### src/rtl/bus_memory_controller.sv
// bus_memory_controller
//   Shared-bus memory slave. Serves single-word reads and write-backs from the
//   granted cache master using a word-addressed backing store with a fixed
//   access latency. On reads, a cache-to-cache intervention (snoopHit plus
//   snoopFunctionComplete) preempts memory; the supplied word is returned to
//   the requester and written back into the store.
//
// Ports
//   clock                 : system clock, rising edge
//   reset                 : asynchronous reset, active low
//   address               : word address from the granted master
//   dataOut               : write data from the master
//   dataIn                : read data to the master (registered)
//   readEnabled           : master read request (level)
//   writeEnabled          : master write request (level, wins over read)
//   functionComplete      : transaction done, held until both enables drop
//   snoopHit              : some snooper owns the addressed block
//   snoopFunctionComplete : owning snooper has placed data on snoopDataIn
//   snoopDataIn           : intervention data from the owning cache
//   busy                  : high whenever the controller is not idle
module bus_memory_controller #(
    parameter int ADDRESS_WIDTH = 16,
    parameter int DATA_WIDTH    = 16,
    parameter int SIZE_IN_WORDS = 256,
    parameter int LATENCY       = 4
) (
    input  logic                     clock,
    input  logic                     reset,
    input  logic [ADDRESS_WIDTH-1:0] address,
    input  logic [DATA_WIDTH-1:0]    dataOut,
    output logic [DATA_WIDTH-1:0]    dataIn,
    input  logic                     readEnabled,
    input  logic                     writeEnabled,
    output logic                     functionComplete,
    input  logic                     snoopHit,
    input  logic                     snoopFunctionComplete,
    input  logic [DATA_WIDTH-1:0]    snoopDataIn,
    output logic                     busy
);

    localparam int         IDX_W    = $clog2(SIZE_IN_WORDS);
    localparam logic [3:0] LAT_INIT = 4'(LATENCY - 1);

    typedef enum logic [1:0] {
        IDLE,
        ACCESS,
        COMPLETE
    } state_e;

    state_e                  state_q;
    logic [IDX_W-1:0]        idx_q;
    logic [DATA_WIDTH-1:0]   wdata_q;
    logic [DATA_WIDTH-1:0]   snoop_data_q;
    logic [DATA_WIDTH-1:0]   data_in_q;
    logic                    write_q;
    logic                    snoop_q;
    logic                    fc_q;
    logic                    busy_q;
    logic [3:0]              cnt_q;

    logic [DATA_WIDTH-1:0]   mem_q [SIZE_IN_WORDS];

    logic                    mem_we;
    logic [DATA_WIDTH-1:0]   mem_wdata;

    // Upper address bits are deliberately ignored (index wraps).
    logic unused_address;
    assign unused_address = ^address;

    assign dataIn           = data_in_q;
    assign functionComplete = fc_q;
    assign busy             = busy_q;

    // Store update: write-back when the latency expires, or the flush of an
    // intervening owner's word on the first COMPLETE cycle.
    always_comb begin
        mem_we    = 1'b0;
        mem_wdata = wdata_q;
        if (state_q == ACCESS && write_q && cnt_q == 4'd0) begin
            mem_we = 1'b1;
        end
        if (state_q == COMPLETE && !fc_q && snoop_q) begin
            mem_we    = 1'b1;
            mem_wdata = snoop_data_q;
        end
    end

    // The store has no reset so its contents survive a reset.
    always_ff @(posedge clock) begin
        if (mem_we) begin
            mem_q[idx_q] <= mem_wdata;
        end
    end

    always_ff @(posedge clock or negedge reset) begin
        if (!reset) begin
            state_q      <= IDLE;
            idx_q        <= '0;
            wdata_q      <= '0;
            snoop_data_q <= '0;
            data_in_q    <= '0;
            write_q      <= 1'b0;
            snoop_q      <= 1'b0;
            fc_q         <= 1'b0;
            busy_q       <= 1'b0;
            cnt_q        <= '0;
        end else begin
            case (state_q)
                IDLE: begin
                    if (writeEnabled) begin
                        idx_q   <= address[IDX_W-1:0];
                        wdata_q <= dataOut;
                        write_q <= 1'b1;
                        snoop_q <= 1'b0;
                        cnt_q   <= LAT_INIT;
                        busy_q  <= 1'b1;
                        state_q <= ACCESS;
                    end else if (readEnabled) begin
                        idx_q   <= address[IDX_W-1:0];
                        write_q <= 1'b0;
                        snoop_q <= 1'b0;
                        cnt_q   <= LAT_INIT;
                        busy_q  <= 1'b1;
                        state_q <= ACCESS;
                    end
                end
                ACCESS: begin
                    if (!write_q && snoopHit && snoopFunctionComplete) begin
                        // Intervention preempts memory at any point.
                        snoop_data_q <= snoopDataIn;
                        snoop_q      <= 1'b1;
                        state_q      <= COMPLETE;
                    end else if (cnt_q != 4'd0) begin
                        cnt_q <= cnt_q - 4'd1;
                    end else if (write_q) begin
                        state_q <= COMPLETE;
                    end else if (!snoopHit) begin
                        data_in_q <= mem_q[idx_q];
                        state_q   <= COMPLETE;
                    end
                    // Otherwise an owner exists but has not supplied data:
                    // hold with the counter at zero.
                end
                COMPLETE: begin
                    if (!fc_q) begin
                        fc_q <= 1'b1;
                        if (snoop_q) begin
                            data_in_q <= snoop_data_q;
                        end
                    end else if (!readEnabled && !writeEnabled) begin
                        fc_q    <= 1'b0;
                        busy_q  <= 1'b0;
                        state_q <= IDLE;
                    end
                end
                default: begin
                    state_q <= IDLE;
                    busy_q  <= 1'b0;
                    fc_q    <= 1'b0;
                end
            endcase
        end
    end

endmodule

### config.mk
export PLATFORM = asap7
export DESIGN_NAME = bus_memory_controller
export DESIGN_NICKNAME = d
export VERILOG_FILES = /design/src/rtl/bus_memory_controller.sv
export SDC_FILE = /design/constraint.sdc
export NUM_CORES = 2
export LEC_CHECK = 0
export BUFFER_PORTS_ARGS = -buffer_cell BUFx2_ASAP7_75t_R
export CORE_ASPECT_RATIO = 1.75
export CORE_MARGIN = 1
export CORE_UTILIZATION = 40
export CORNER = WC
export DETAILED_ROUTE_END_ITERATION = 8
export PLACE_DENSITY = 0.67
export SLEW_MARGIN = 40
export SYNTH_ARGS = -nofsm -noshare
export SYNTH_HDL_FRONTEND = slang
export SYNTH_SLANG_ARGS = --single-unit
### constraint.sdc
# times in ps, capacitances in fF
create_clock -name clock -period 780 [get_ports clock]
set_clock_uncertainty 10 [all_clocks]
set_input_delay 78 -clock clock [delete_from_list [all_inputs] [get_ports clock]]
set_output_delay 78 -clock clock [all_outputs]
set_load 2 [all_outputs]
### After elaboration in Yosys (flattened, before gate mapping)

Memory sizes are Yosys's and may differ from the RTL's.
Index checks and enable logic that the tools add are counted.

* register bits: 66
* latch bits: 0
* memory bits (writable): 4096
* ROM bits: 0
* output and inout bits: 18
* memories kept: 1

* add/sub/neg operators: 1
* $mul: 0
* div/mod/pow operators: 0
* order comparisons: 0
* equal/unequal tests: 15
* shift operators: 0
* mux-type cells: 41
* bitwise operators: 1
* reduce and logical (&&, ||, !) cells: 26

Memory list
* mem_q: depth 256, bits a word 16, read ports 1, clocked after memory_dff 0, wr ports 1, line 61 `logic [DATA_WIDTH-1:0] mem_q [SIZE_IN_WORDS];`

Operators by type and width (number)
* 16-bit 2-to-1 mux: 7
* 16-bit one-hot mux with 2 select lines: 1
* 2-bit 2-to-1 mux: 8
* 4-bit 2-to-1 mux: 4
* 8-bit 2-to-1 mux: 2
* 1-bit 2-to-1 mux: 14
* 2-bit != test, second input constant: 7
* 4-bit one-hot mux with 2 select lines: 1
* 4-bit AND reduction: 2
* 1-bit logical AND: 7
* 7-bit AND reduction: 1
* 2-bit by 1-bit != test with 1-bit output, second input constant: 3
* 3-bit != test, second input constant: 2
* 2-bit one-hot mux with 3 select lines: 1
* 2-bit AND reduction: 3
* 2-bit nonzero test: 3
* 5-bit AND reduction: 1
* 1-bit zero test: 4
* 4-bit zero test: 1
* 4-bit by 3-bit != test with 1-bit output, second input constant: 1
* 1-bit one-hot mux with 2 select lines: 2
* 4-bit nonzero test: 1
* 4-bit by 1-bit subtractor with 4-bit output, second input constant: 1
* 1-bit one-hot mux with 3 select lines: 1
* 6 further kinds: 6

### Logic depth before layout (Yosys ltp)

* depth after elaboration: 7
* mapped depth: 12
* depth with buffers taken out: 8

### Worst setup path before layout

OpenSTA, ideal clock, no wires.

* path kind: reg-to-reg
* start: register idx_q[0]
* end: register data_in_q[0] (netlist: dataIn[0])
* library setup time: 11.3 ps
* data arrival time: 564.0 ps
* slack: 194.7 ps
* stages on the path, launching flop included: 11
* buffers on the path: 3
* clock period less this slack: 585.3 ps
* path through: DFFASRHQNx1 -> INVx1 -> BUFx3 -> BUFx2 -> BUFx2 -> OA211x2 -> OA33x2 -> AND3x1 -> OR5x1 -> OR3x1 -> AND2x2

* word-level cells in the longest chain between the ends: 6

Ends and longest elaborated chain
* start: declaration: line 51 `logic [IDX_W-1:0] idx_q;`
* start signal: assignment: line 111 `idx_q <= address[IDX_W-1:0];`
* start signal: assignment: line 119 `idx_q <= address[IDX_W-1:0];`
* memory 256 x 16 bit
* 16-bit 2-to-1 mux: line 137 `end else if (!snoopHit) begin`
* 16-bit 2-to-1 mux: line 135 `end else if (write_q) begin`
* 16-bit 2-to-1 mux: line 133 `end else if (cnt_q != 4'd0) begin`
* 16-bit 2-to-1 mux: line 128 `if (!write_q && snoopHit && snoopFunctionComplete) begin`
* 16-bit one-hot mux with 2 select lines: line 108 `case (state_q)`
* end signal: assignment: line 138 `data_in_q <= mem_q[idx_q];`
* end signal: assignment: line 148 `data_in_q <= snoop_data_q;`
* end: declaration: line 54 `logic [DATA_WIDTH-1:0] data_in_q;`

Every way passes these cells. The select of a mux whose other input is x is not followed.
A chain may end at the register's enable or synchronous reset.

### Worst setup path in the final report

* start: register idx_q[1]
* end: register data_in_q[14] (netlist: dataIn[14])

The elaborated chain is that of the path after synthesis.

==> flow_summary.toml <==
[outcome]
status = "complete, but fails checks"
violations = "negative setup slack"

[timing]
finalCritPeriodShare_pct = 100
max_freq_mhz = 1280
setup_viol = 1
worst_slew_pin_slew_ps = 213
drv_slew = 0
finalHoldViolations = 0
max-slew-margin-rel_pct = 33.6
rsz0062_at_grt = "true"
worst_slack_ps = -2.03
period_needed_ps = 782

[final_layout]
nNetsFinal = 21463
drive_gt1_share_pct = 20.4
syn_to_final_growth_pct = 4.24
n_antenna_cell = 0
final_util_pct = 41.8
layout_commonest_cell = "AO21x1"
final_cell_mix = "4274 x AO21x1, 4135 x NOR2x1, 4096 x DFFHQNx1"
n_fill_cell = 32036

[drt]
wl_um = 72200
drt_iter0_drc = 5079
final_antenna_net_count = 0
drtPass1Iterations = 6
avgRoutedWirePerCell_um = 3.17
routed_via_density = 8.29
drc = 0
vias = 188931

[hold_path]
hold_path_class = "input pin to register"
hold_start = "readEnabled"

[critical_path]
r2r-start = "idx_q[1]$_DFFE_PN0P_"
rr_endpoint = "dataIn[14]$_DFFE_PN0P_"
path_class = "register to register"
startpoint_type = "register"
cp_data_required_time_ps = 952
critPathLaunch = "idx_q[1]$_DFFE_PN0P_"
worst_setup_path_end_kind = "register"
crit_fanout = 21
ff2ff_path_depth = 11
cp.arrival_ps = 954
crit_path_end = "dataIn[14]$_DFFE_PN0P_"
r2r_slack_ps = -2

[global_routing]
grt_overflow_total = 0
grt_pass1_vias = 163772
grt_max_degree = 73
grt_pass1_wl_um = 102000
grt_use_total_pct = 11.3

[place]
place_congestion = 0.611
numPortBuffers = 63
pre_cts_ws_ps = 3.17
dp_hpwl_um = 49600

[synth]
ys_seq_area_share_pct = 43.8
synth.cell_area_um2 = 2780
ys_types = 40
ys_warn_count = 1
ys_ff_latch = 4162
synthCells = 21942
avgSynthCellArea_um2 = 0.127

[pwr]
powerDensity_nw_per_um2 = 5740
leakagePower_nw = 35900
power.total_mw = 16.7
irDropWorstVdd_v = 0.00284

[floorplan]
io_pins = 72
rows = 408
fp.coreArea_um2 = 6940
die_h_um = 112
initial_core_util_pct = 40.1
die_x_um = 65.0
die_area_um2 = 7300

[cts]
htreeDepth = 4
clk_latency_ps = 193
clock_sinks = 4162
cts_inserted_buffers = 197
clock_path_buffers = 4
cts_tree = "done"
root_buffer = "BUFx24"
clk_pin_slew_ps = 27

[flow_run]
drv_cap = 0
## worst min-delay path by stage
stage | end | slack [ps] | cells past startpoint
after floorplan | busy$_DFFE_PN0P_ | 40 | 0
after global placement | cnt_q[1]$_DFFE_PN0P_ | 80 | 1
after detailed placement | cnt_q[1]$_DFFE_PN0P_ | 83 | 1
after CTS | busy$_DFFE_PN0P_ | 0.7 | 7
after global routing | busy$_DFFE_PN0P_ | 29 | 5
final | busy$_DFFE_PN0P_ | 46 | 5
## synthesized netlist by cell type, drive strengths merged
library cell,n,area [µm²]
AND2,64,5.60
AND3,330,48.7
AND4,73,7.68
AND5,4,0.467
AO21,4275,374
AO22,13,1.72
AO221,6,0.875
AO222,1,0.175
AO32,11,1.28
AO33,74,10.8
AOI21,36,4.20
AOI22,4,0.583
AOI221,2,0.408
BUF,2115,166
DFFASRHQN,66,25.0
DFFHQN,4096,1190
INV,1917,83.9
NAND2,2197,192
NOR2,4135,362
NOR3,1,0.160
OA21,35,3.57
OA211,1891,221
OA33,394,57.4
OAI21,18,2.10
OR2,24,2.10
OR3,39,3.41
OR4,114,11.6
OR5,6,0.700
TIEHI,1,0.0437
## area by class of cell
type | instances | area (µm²) | share of cell area (%)
multi-input cells | 13747 | 1310 | 45.3
flip-flops and latches | 4162 | 1220 | 42.1
repair buffers | 1318 | 134 | 4.61
clock buffers | 317 | 106 | 3.65
inverters | 1917 | 84.1 | 2.90
well taps | 1226 | 35.8 | 1.23
clock inverters | 41 | 5.28 | 0.182
tie cells | 66 | 2.89 | 0.0996
## kinds of logic after synthesis
family,count (synthesis),synth area share [%]
simple gates,6987,22.8
flops,4162,43.8
compound gates,6760,24.4
buf+inv,4032,8.98
other cells,1,0.00157
## per-layer routing
| layer | wire length [µm] | vias up | part of all wire (%) | GRT usage [%] |
|---|---|---|---|---|
| M5 | 3250 | 15 | 4.5 | 3.31 |
| M2 | 22900 | 106637 | 32 | 22.2 |
| M4 | 5530 | 970 | 7.7 | 1.16 |
| M7 | 51 | - | 0.071 | 0.0686 |
| M1 | - | 71705 | - | - |
| M3 | 40400 | 9596 | 56 | 27.5 |
| M6 | 9 | 8 | 0.012 | 0 |
## where the power goes
| part | switching, mW | total [mW] | internal (mW) |
|---|---|---|---|
| clock network | 1.71 | 4.11 | 2.39 |
| logic | 4.03 | 6.82 | 2.77 |
| registers | 0.222 | 5.72 | 5.49 |
## critical path, cell delays in order (launching register included)
cell	delay, ps
DFFASRHQNx1	100
BUFx6f	46
INVx13	38
BUFx10	75
BUFx5	63
NAND2x1	23
AO33x2	60
OR4x1	76
AND4x1	43
AO22x1	45
OR4x1	72
AO22x2	47
## per-stage QoR
step	cell area [µm²]	std cells	hold WS, ps	setup TNS, ps
after floorplan	2780	22007	39.8	0
after global placement	2750	22103	80.0	-48.5
after detailed placement	2760	22148	82.8	0
after CTS	2890	22753	0.749	0
after global routing	2900	22794	29.0	-4.25
final	2900	22794	45.6	-2.03
## registers in the layout, summed over array words and instances (netlist names)
| name | count |
|---|---|
| state_q | 2 |
| busy | 1 |
| idx_q | 8 |
| write_q | 1 |
| wdata_q | 16 |
| mem_q | 4096 |
| snoop_q | 1 |
| dataIn | 16 |
| cnt_q | 4 |
| functionComplete | 1 |
| snoop_data_q | 16 |
## repair_timing
action / 4_1_cts / 5_1_grt
setup buffers: 0 / 1
hold buffers: 247 / 0
endpoints found under the setup margin: 1 / 119
endpoints found under the hold margin: 96 / 0
No activity file was read; power rests on OpenSTA's default activity.
